==> config.mk <==
export PLATFORM = asap7
export DESIGN_NAME = bus_reg_responder
export DESIGN_NICKNAME = d
export VERILOG_FILES = /design/src/rtl/bus_reg_responder.sv
export SDC_FILE = /design/constraint.sdc
export NUM_CORES = 1
export LEC_CHECK = 0
export BUFFER_PORTS_ARGS = -buffer_cell BUFx4_ASAP7_75t_R
export CORE_ASPECT_RATIO = 0.7
export CORE_UTILIZATION = 59
export CORNER = BC
export DETAILED_ROUTE_END_ITERATION = 7
export PLACE_DENSITY = 0.81
export SLEW_MARGIN = 30
export SYNTH_ARGS = -nofsm -noshare
export SYNTH_HDL_FRONTEND = slang
export SYNTH_SLANG_ARGS = --single-unit
==> constraint.sdc <==
# times in ps, capacitances in fF
create_clock -name clk -period 320 [get_ports clk]
set_clock_uncertainty 20 [all_clocks]
set_input_delay 48 -clock clk [delete_from_list [all_inputs] [get_ports clk]]
set_output_delay 48 -clock clk [all_outputs]
set_load 1 [all_outputs]
==> src/rtl/bus_reg_responder.sv <==
// ============================================================================
// Module   : bus_reg_responder
// Purpose  : Command-bus responder with ID/scratch/control/counter/status regs.
// Revision : 1.0
// ============================================================================
`default_nettype none

module bus_reg_responder #(
   parameter int                    ADDR_WIDTH = 16,
   parameter int                    DATA_WIDTH = 16,
   parameter logic [DATA_WIDTH-1:0] ID_VALUE   = DATA_WIDTH'(16'hA55A)
) (
   input  logic                  clk,
   input  logic                  rst,
   input  logic                  bus_cmd_valid,
   input  logic                  bus_op,
   input  logic [ADDR_WIDTH-1:0] bus_addr,
   input  logic [DATA_WIDTH-1:0] bus_wr_data,
   output logic [DATA_WIDTH-1:0] bus_rd_data,
   output logic                  irq
);

   localparam logic [ADDR_WIDTH-1:0] C_LAST_ADDR = ADDR_WIDTH'(6);

   localparam logic [2:0] C_ID      = 3'd0;
   localparam logic [2:0] C_SCRATCH = 3'd1;
   localparam logic [2:0] C_CTRL    = 3'd2;
   localparam logic [2:0] C_CNT     = 3'd3;
   localparam logic [2:0] C_CMP     = 3'd4;
   localparam logic [2:0] C_STATUS  = 3'd5;
   localparam logic [2:0] C_ERRADDR = 3'd6;

   logic [DATA_WIDTH-1:0] rd_data_q, rd_data_d;
   logic [DATA_WIDTH-1:0] scratch_q, scratch_d;
   logic [DATA_WIDTH-1:0] cnt_q,     cnt_d;
   logic [DATA_WIDTH-1:0] cmp_q,     cmp_d;
   logic [DATA_WIDTH-1:0] erraddr_q, erraddr_d;
   logic                  cnt_en_q,  cnt_en_d;
   logic                  irq_en_q,  irq_en_d;
   logic                  hit_q,     hit_d;
   logic                  err_q,     err_d;

   logic                  w_wr;
   logic                  w_rd;
   logic                  w_mapped;
   logic [2:0]            w_sel;
   logic [DATA_WIDTH-1:0] w_rd_val;
   logic [DATA_WIDTH-1:0] w_ctrl_val;
   logic [DATA_WIDTH-1:0] w_status_val;

   assign w_wr     = bus_cmd_valid & bus_op;
   assign w_rd     = bus_cmd_valid & ~bus_op;
   assign w_mapped = (bus_addr <= C_LAST_ADDR);
   assign w_sel    = bus_addr[2:0];

   always_comb begin
      w_ctrl_val      = '0;
      w_ctrl_val[0]   = cnt_en_q;
      w_ctrl_val[2]   = irq_en_q;
      w_status_val    = '0;
      w_status_val[0] = hit_q;
      w_status_val[1] = err_q;
   end

   // Read mux sees only current register values, so reads observe pre-update state.
   always_comb begin
      w_rd_val = '0;
      if (w_mapped) begin
         case (w_sel)
            C_ID:      w_rd_val = ID_VALUE;
            C_SCRATCH: w_rd_val = scratch_q;
            C_CTRL:    w_rd_val = w_ctrl_val;
            C_CNT:     w_rd_val = cnt_q;
            C_CMP:     w_rd_val = cmp_q;
            C_STATUS:  w_rd_val = w_status_val;
            C_ERRADDR: w_rd_val = erraddr_q;
            default:   w_rd_val = '0;
         endcase
      end
   end

   always_comb begin
      rd_data_d = w_rd ? w_rd_val : rd_data_q;
      scratch_d = scratch_q;
      cmp_d     = cmp_q;
      cnt_en_d  = cnt_en_q;
      irq_en_d  = irq_en_q;
      erraddr_d = erraddr_q;
      cnt_d     = cnt_en_q ? cnt_q + 1'b1 : cnt_q;
      hit_d     = hit_q;
      err_d     = err_q;

      if (w_wr && w_mapped) begin
         case (w_sel)
            C_SCRATCH: scratch_d = bus_wr_data;
            C_CTRL: begin
               cnt_en_d = bus_wr_data[0];
               irq_en_d = bus_wr_data[2];
               if (bus_wr_data[1]) cnt_d = '0;
            end
            C_CMP: cmp_d = bus_wr_data;
            C_STATUS: begin
               if (bus_wr_data[0]) hit_d = 1'b0;
               if (bus_wr_data[1]) err_d = 1'b0;
            end
            default: ;
         endcase
      end

      // Set sources are applied after W1C so that a coincident set wins.
      if (cnt_en_q && (cnt_q == cmp_q)) hit_d = 1'b1;
      if (bus_cmd_valid && !w_mapped) begin
         err_d     = 1'b1;
         erraddr_d = DATA_WIDTH'(bus_addr);
      end
   end

   always_ff @(posedge clk or posedge rst) begin
      if (rst) begin
         rd_data_q <= '0;
         scratch_q <= '0;
         cnt_q     <= '0;
         cmp_q     <= '1;
         erraddr_q <= '0;
         cnt_en_q  <= 1'b0;
         irq_en_q  <= 1'b0;
         hit_q     <= 1'b0;
         err_q     <= 1'b0;
      end else begin
         rd_data_q <= rd_data_d;
         scratch_q <= scratch_d;
         cnt_q     <= cnt_d;
         cmp_q     <= cmp_d;
         erraddr_q <= erraddr_d;
         cnt_en_q  <= cnt_en_d;
         irq_en_q  <= irq_en_d;
         hit_q     <= hit_d;
         err_q     <= err_d;
      end
   end

   assign bus_rd_data = rd_data_q;
   assign irq         = hit_q & irq_en_q;

endmodule

`default_nettype wire
Word-level counts from Yosys, hierarchy flattened
Index checks and enable logic that the tools add are counted.
{"block": "word_totals", "inputBits": 36, "wordCells": 52, "out_inout_bits": 17, "register_bits": 84}
{"block": "classes", "n_addsub": 1, "magnitude_cmp": 1, "n_eq_ne": 7, "muxes": 14, "n_reduce_logical": 16, "bitwise_logic": 4}
{"op": "$pmux W16 S7", "count": 1}
{"op": "$mux W16", "count": 5}
{"op": "$add A16 B1 Y16 const B", "count": 1}
{"op": "$eq A16 B16 Y1", "count": 1}
{"op": "$le A16 B3 Y1 const B", "count": 1}
{"op": "$reduce_bool A2 Y1", "count": 6}
{"op": "$eq A3 B3 Y1 const B", "count": 3}
{"op": "$mux W1", "count": 8}
{"op": "$eq A3 B2 Y1 const B", "count": 2}
{"op": "$reduce_and A2 Y1", "count": 3}
{"op": "$reduce_and A3 Y1", "count": 2}
{"op": "$and A1 B1 Y1", "count": 3}
{"op": "$eq A3 B1 Y1 const B", "count": 1}
{"op": "$logic_and A1 B1 Y1", "count": 3}
{"op": "$logic_not A3 Y1", "count": 1}
{"op": "$logic_not A1 Y1", "count": 1}
{"op": "$not A1 Y1", "count": 1}

Depth between registers and ports, before layout
Gate-level depths: netlist of the first run.
{"block": "depth", "word_depth": 5, "mapped_depth": 9, "depth_no_buf": 5}

Worst setup path before layout of the first run
No wires, ideal clock.
{"block": "synth_path", "path_type": "input-to-reg", "start": "in bus_addr[7]", "end": "reg rd_data_q[5] (netlist: bus_rd_data[5])", "setup_ps": 15.3, "t_arrival_ps": 199.3, "path_buffers": 1, "slack_ps": 85.4, "cell_stages": 6, "required_time_ps": 284.7, "path_cell_list": "OR4x1 OR4x2 OR4x2 BUFx12f AO21x1 OAI21x1"}
{"block": "synth_via", "elab_chain_len": 2}
{"element": "start: declaration", "line": "17", "text": "input logic [ADDR_WIDTH-1:0] bus_addr,"}
{"element": "$le A16 B3 Y1", "line": "53", "text": "assign w_mapped = (bus_addr <= C_LAST_ADDR);"}
{"element": "$mux W16", "line": "68", "text": "if (w_mapped) begin"}
{"element": "end signal: assignment", "line": "130", "text": "rd_data_q <= rd_data_d;"}
{"element": "end: declaration", "line": "33", "text": "logic [DATA_WIDTH-1:0] rd_data_q, rd_data_d;"}
No other way between the ends.
A chain may end at the register's enable or synchronous reset.

Worst setup path in the final report of the first run
{"block": "layout_path", "start": "reg cnt_q[2]", "end": "reg cnt_q[11]"}
{"block": "layout_via", "elab_chain_len": 5}
{"element": "start: declaration", "line": "35", "text": "logic [DATA_WIDTH-1:0] cnt_q, cnt_d;"}
{"element": "start signal: assignment", "line": "132", "text": "cnt_q <= cnt_d;"}
{"element": "$add A16 B1 Y16 (*)", "line": "89", "text": "cnt_d = cnt_en_q ? cnt_q + 1'b1 : cnt_q;"}
{"element": "$mux W16 (*)", "line": "89"}
{"element": "$mux W16", "line": "99", "text": "if (bus_wr_data[1]) cnt_d = '0;"}
{"element": "$mux W16", "line": "94", "text": "case (w_sel)"}
{"element": "$mux W16 (*)", "line": "93", "text": "if (w_wr && w_mapped) begin"}
{"element": "named net cnt_d[11]", "line": "35"}
Mark *: on every way through the listed nets, which the timed path passes. The rest lies on a longest branch.

==> run metrics, run 1 <==
CP Data Required Time around 340 ps; Skew-Pair Late Insertion Delay between 40 and 50 ps; Pins Over Slew Limit 0; GR Overflow Total 0; worst-margin pin slew between 100 and 150 ps; Mean Syn Cell Area roughly 0.16 sq um; CTS tree built; Chip Width around 15 microns; gpl congestion ~0.59; synthesis warning total 1; CP max stage delay 59 ps; CP Capture Type register; R2R depth 5; Cells after Synth about 420; RSZ-0062 raised after global routing false; Area Growth Syn to Fin 20.1%; relative slew slack 0.588; worst vdd ir between 0.003 and 0.004 V; clk buf depth 2; vias in the first global route a little over 4000; Critical Path Fanout Max 7; Placed Area 75.4 sq um; power density over cell area slightly below 10000 nW/um^2; post-CTS sizing 0; Core ar. about 110 sq um; CP Data Arrival Time ~270 ps; Clock Tree Root BUFx4; routed vias 4674; Worst setup SP type register; Max Clk Rate between 3000 and 4000 MHz; Max Cap Violations 0; first-pass GRT wire length between 2000 and 2500 microns; Tcrit/Tclk final 0.803; clock sinks 84; asr flop ratio synth 1.00; Slowest cell on crit path DFFASRHQNx1; Port Buffers 52; # H-tree levels 3; I/O pin count 53; Seq cells post-synth 84; Die Y approximately 11 microns; FP Rows 32; WL/cell 2.18 microns; fin area ~80 sq um; Detail Route Antenna Nets 0; Starting Density 0.607; TritonCTS Buffers 9; Post-CTS Hold Buffers 28; number of remaining DRC errors 0; fraction of layout cells with a size suffix above 1 0.411; # setup viols final 0; Hold Crit Class in -> async; n_diodes 0; # Post-CTS Setup Buffers 0; dpl hpwl 1060 microns; Lkg Pwr 45.1 nW; commonest cells in the netlist 84 x DFFASRHQNx1, 60 x NAND2x1, 59 x OA21x2, 26 x INVx1, 20 x AO21x1; GR Util All Layers 0.109; largest net degree at the start of global routing 28; Yosys top cell by area DFFASRHQNx1; vias per std cell slightly above 7; hold slack 4.65 ps; worst reg2reg startpoint cnt_q[2]; Worst-path clk slew between 20 and 25 ps; Netlist cell types 35; post-synthesis cell area 66.3 sq um; synth top area cells DFFASRHQNx1 48%, OA21x2 9.1%, NAND2x1 7.9%, OA22x2 4.2%, XOR2x2 3.9%; Iter 0 DRT Violations between 150 and 200; Tmin final about 260 ps; post-synth top area share 0.481; r2r setup slk between 60 and 70 ps; Nets approximately 620; outcome finished, final reports clean; register area share after synthesis 0.481; worst setup path category reg -> reg; Detailed Routing Iterations Pass 1 4; count leader, synth DFFASRHQNx1; top_reg_cell synth DFFASRHQNx1; FF-to-FF End cnt_q[11]; final hold violation count 0; Fin Setup TNS 0 ps; WL final around 1400 microns; CP cell instances OR5x1, OR3x2, OR3x1, XOR2x2, AND2x4; Die Area ~160 sq um
-- power breakdown --
group | leakage (nW) | internal, mW | switching, mW
combinational | 33.4 | 0.0764 | 0.0623
sequential | 9.99 | 0.327 | 0.0308
clock | 1.75 | 0.151 | 0.142
-- state kept, by name, indices dropped and copies added, names as in the netlist --
signal / count
cmp_q: 16
cnt_en_q: 1
irq_en_q: 1
hit_q: 1
scratch_q: 16
bus_rd_data: 16
err_q: 1
erraddr_q: 16
cnt_q: 16
-- worst max-delay path by stage --
stage | cells after the start | slack (ps) | end | start
finish | 5 | 63 | cnt_q[11] | cnt_q[2]
global route | 5 | 62 | cnt_q[11] | cnt_q[2]
CTS | 5 | 66 | cnt_q[11] | cnt_q[2]
detailed placement | 6 | 53 | bus_rd_data[1] | bus_addr[7]
global placement | 6 | 57 | bus_rd_data[1] | bus_addr[7]
floorplan | 1 | 14 | cmp_q[0] | rst
-- layout by cell type (no fill, tap or decap), drive strengths merged, types with 6 or more instances in the layout --
cell type	synthesis	routed
OR2	8	8
TIEHI	1	84
OA22	19	19
BUF	26	103
INV	29	32
AND3	16	16
OR4	11	11
DFFASRHQN	84	84
NAND2	60	60
OAI21	13	13
AO21	20	20
AND2	8	8
OAI22	11	11
NOR2	6	6
OA21	59	59
OR3	21	21
XOR2	16	16
-- cells by family (layout without fill, tap and decap cells) --
logic type / count (synthesis) / in the layout / share of synthesized area
buffers and inverters: 55 / 135 / 0.0609
flip-flops: 84 / 84 / 0.481
other: 1 / 84 / 0.000660
XOR/XNOR: 18 / 18 / 0.0438
AND/OR/NAND/NOR: 132 / 132 / 0.189
AO/OA/AOI/OAI: 131 / 131 / 0.225
-- per-layer routing --
metal / up-vias / global-route usage / wire, microns
M2: 2574 / 0.283 / 529
M7: - / 0 / 0
M3: 381 / 0.195 / 636
M1: 1681 / - / -
M6: 0 / 0 / 0
M4: 38 / 0.0421 / 217
M5: 0 / 0.0227 / 28
-- worst max-delay path, delay by kind of cell (launching register included) --
| kind | cells | cell delay [ps] |
|---|---|---|
| xor+xnor | 1 | 29 |
| flops | 1 | 59 |
| simple gates | 4 | 134 |
-- stage by stage --
stage               instances  utilization  worst slack, ps  power [mW]
floorplan                 504            -             14.4       0.463
global placement          603        0.690             56.6       0.493
detailed placement        603        0.690             53.1       0.495
CTS                       647        0.728             66.4       0.788
global route              648        0.729             62.3       0.806
finish                    648        0.729             63.2       0.789
-- layout make-up --
| class | count | area [sq um] |
|---|---|---|
| clock inverters | 3 | 0.292 |
| well taps | 64 | 1.87 |
| inverters | 29 | 1.33 |
| multi-input cells | 281 | 30.3 |
| fillers | 547 | 29.6 |
| repair buffers | 90 | 8.44 |
| tie cells | 84 | 3.67 |
| clock buffers | 13 | 1.79 |
| flip-flops and latches | 84 | 31.8 |
Note: power is estimated with default switching activity, not from simulation.
==> run 2: changes to the inputs <==
--- a/config.mk
+++ b/config.mk
@@ -5,12 +5,13 @@
 export SDC_FILE = /design/constraint.sdc
 export NUM_CORES = 1
 export LEC_CHECK = 0
+export ABC_AREA = 1
 export BUFFER_PORTS_ARGS = -buffer_cell BUFx4_ASAP7_75t_R
 export CORE_ASPECT_RATIO = 0.7
-export CORE_UTILIZATION = 59
+export CORE_UTILIZATION = 60
 export CORNER = BC
 export DETAILED_ROUTE_END_ITERATION = 7
-export PLACE_DENSITY = 0.81
+export PLACE_DENSITY = 0.82
 export SLEW_MARGIN = 30
 export SYNTH_ARGS = -nofsm -noshare
 export SYNTH_HDL_FRONTEND = slang
==> constraint.sdc (replaced) <==
# times in ps, capacitances in fF
create_clock -name clk -period 245 [get_ports clk]
set_clock_uncertainty 20 [all_clocks]
set_input_delay 36.75 -clock clk [delete_from_list [all_inputs] [get_ports clk]]
set_output_delay 36.75 -clock clk [all_outputs]
set_load 1 [all_outputs]
==> run 2 against run 1 <==
  * Hold slack got worse by 3.7 ps
  * Global-route usage decreased by 0.23 points
  * Clock power increased by 28%
  * Sequential power about the same
  * Combinational power increased by 4%
  * Wire length increased by 3.9%
  * Synthesized cell count increased by 26%
  * Sequential cell count unchanged
  * Via count increased by 14%
  * Critical endpoint is now cnt_q[15]
  * Highest routed layer unchanged
==> run metrics, run 2 <==
outcome finished, final reports clean; Detail Route Antenna Nets 0 (unchanged); worst setup path category reg -> reg; Die Area 176 sq um (+10%); gpl congestion 0.594 (+0.27%); Core ar. 123 sq um (+13%); Die Y 11.4 microns (+4.9%); Lkg Pwr 47.4 nW (+5.1%); post-placement setup slack 16.2 ps (-36.9 ps); relative slew slack 0.727 (+0.140); Worst-path clk slew 22 ps (+2 ps); first-pass GRT wire length 2410 microns (+9.8%); Pins Over Slew Limit 0 (unchanged); power density over cell area 9670 nW/um^2 (-2.5%); vias in the first global route 4917 (+19%); Detailed Routing Iterations Pass 1 4 (unchanged); vias per std cell 6.74 (-6.6%); synthesis warning total 1 (unchanged); Worst setup SP type register; asr flop ratio synth 1.00 (unchanged); n_diodes 0 (unchanged); Hold Crit Class in -> reg; final hold violation count 0 (unchanged); Final WS setup 14.5 ps (-48.7 ps); WL/cell 1.86 microns (-15%); Netlist cell types 32 (-8.6%); commonest cells after routing, fill and taps aside 111 x OAI21x1, 100 x INVx1, 84 x DFFASRHQNx1, 84 x TIEHIx1, 61 x BUFx4; count leader, synth OAI21x1; Yosys top cell by area DFFASRHQNx1; post-CTS sizing 0 (unchanged); largest net degree at the start of global routing 22 (-21%); Max Cap Violations 0 (unchanged); Seq cells post-synth 84 (unchanged); post-synthesis cell area 75.7 sq um (+14%); Port Buffers 52 (unchanged); Chip Width 15.4 microns (+5.2%); synth top area cells DFFASRHQNx1 42%, OAI21x1 17%, INVx1 5.8%, NAND2x1 5.7%, NOR2x1 3.6%; RSZ-0062 raised after global routing false; commonest cells in the netlist 111 x OAI21x1, 101 x INVx1, 84 x DFFASRHQNx1, 49 x NAND2x1, 31 x NOR2x1; Critical Path Fanout Max 6 (-1); GR Util All Layers 0.107 (-0.00227); Skew-Pair Late Insertion Delay 49 ps (about the same); # H-tree levels 3 (unchanged); # Post-CTS Setup Buffers 0 (unchanged); CTS tree built; Starting Density 0.616 (+0.00866); dpl hpwl 1140 microns (+7.7%); CP Data Required Time 259 ps (-77 ps); most common cell after layout, fill and taps aside OAI21x1; # setup viols final 0 (unchanged); register area share after synthesis 0.421 (-0.0598); number of remaining DRC errors 0 (unchanged); final core utilization 0.738 (+0.00900); CP Data Arrival Time 244 ps (-28 ps); GR Overflow Total 0 (unchanged); routed vias 5323 (+14%); Cells after Synth 529 (+26%); Fin Setup TNS 0 ps (unchanged); fraction of layout cells with a size suffix above 1 0.269 (-0.142); top_reg_cell synth DFFASRHQNx1; Clock Tree Root BUFx4; Mean Syn Cell Area 0.143 sq um (-9.1%); CP Capture Type register; I/O pin count 53 (unchanged); worst-margin pin slew 87.3 ps (-44.7 ps); Iter 0 DRT Violations 133 (-20%); TritonCTS Buffers 9 (unchanged); post-synth top area share 0.421 (-0.0598); Area Growth Syn to Fin 19.9%; clk buf depth 2 (unchanged); Nets 753 (+22%); Tcrit/Tclk final 0.941 (+0.138); Max Clk Rate 4340 MHz (+11%); worst vdd ir 0.00347 V (-9.2%); clock sinks 84 (unchanged); WL final 1470 microns (+3.9%); Tmin final 231 ps (-26.3 ps); FP Rows 34 (+6.3%)
-- run 2: logic make-up (layout without fill, tap and decap cells) --
group	after synthesis	count (layout)	share of synthesized area
XOR/XNOR	20	20	0.0424
flip-flops	84	84	0.421
other	1	84	0.000578
AO/OA/AOI/OAI	170	170	0.262
buffers and inverters	131	241	0.105
AND/OR/NAND/NOR	123	123	0.169
-- run 2: critical path, cell delays in order, from the launching register on --
cell	delay, ps
DFFASRHQNx1	56
NOR2x1	17
NAND2x1	19
NOR2x2	17
NAND2x2	21
NOR2x2	18
NAND2x1	18
NOR2x1	12
NOR3x1	10
-- run 2: path summary, 6_finish.rpt --
path	startpoint	endpoint	slack, ps	cells after the start
worst max-delay path	cnt_q[0]	cnt_q[15]	14	8
worst min-delay path	bus_wr_data[6]	cmp_q[6]	0.9	4
worst max register to register	cnt_q[0]	cnt_q[15]	14	8
worst min register to register	err_q	err_q	22	1
max in group asynchronous	rst	bus_rd_data[10]	117	6
min in group asynchronous	rst	cnt_q[3]	7	4
-- run 2: layer usage --
metal / global-route usage / vias up / routed length (microns)
M1: - / 1982 / -
M2: 0.250 / 2986 / 561
M3: 0.227 / 318 / 744
M4: 0.0247 / 37 / 128
M5: 0.0188 / 0 / 32
M6: 0 / 0 / 0
M7: 0 / - / 0
-- run 2: timing repair --
item,CTS,global route
hold endpoints to repair,66,1
hold buffers,54,1
endpoints found under the setup margin,0,0
-- run 2: cell type report --
type	instances	area, sq um
inverter	105	4.69
tap	68	1.98
clock buffer	14	1.87
tie	84	3.67
timing repair buffer	120	10.7
sequential	84	31.8
fill	627	32.2
clock inverter	2	0.146
multi-input combinational	313	35.8
-- run 2: metrics by stage --
step	cell area, sq um	instances	hold WS (ps)	power, mW
floorplan	79.3	612	19.2	0.461
global placement	84.7	719	20.5	0.492
global route	90.7	790	0.150	0.900
detailed placement	84.7	719	21.9	0.493
finish	90.7	790	0.931	0.878
CTS	90.6	789	0.00935	0.878
-- run 2: report_power, final --
group          leakage [nW]  internal [mW]  total [mW]  switching [mW]
registers              9.23          0.350       0.359         0.00923
logic                  36.5         0.0614       0.144          0.0823
clock network          1.66          0.197       0.375           0.177
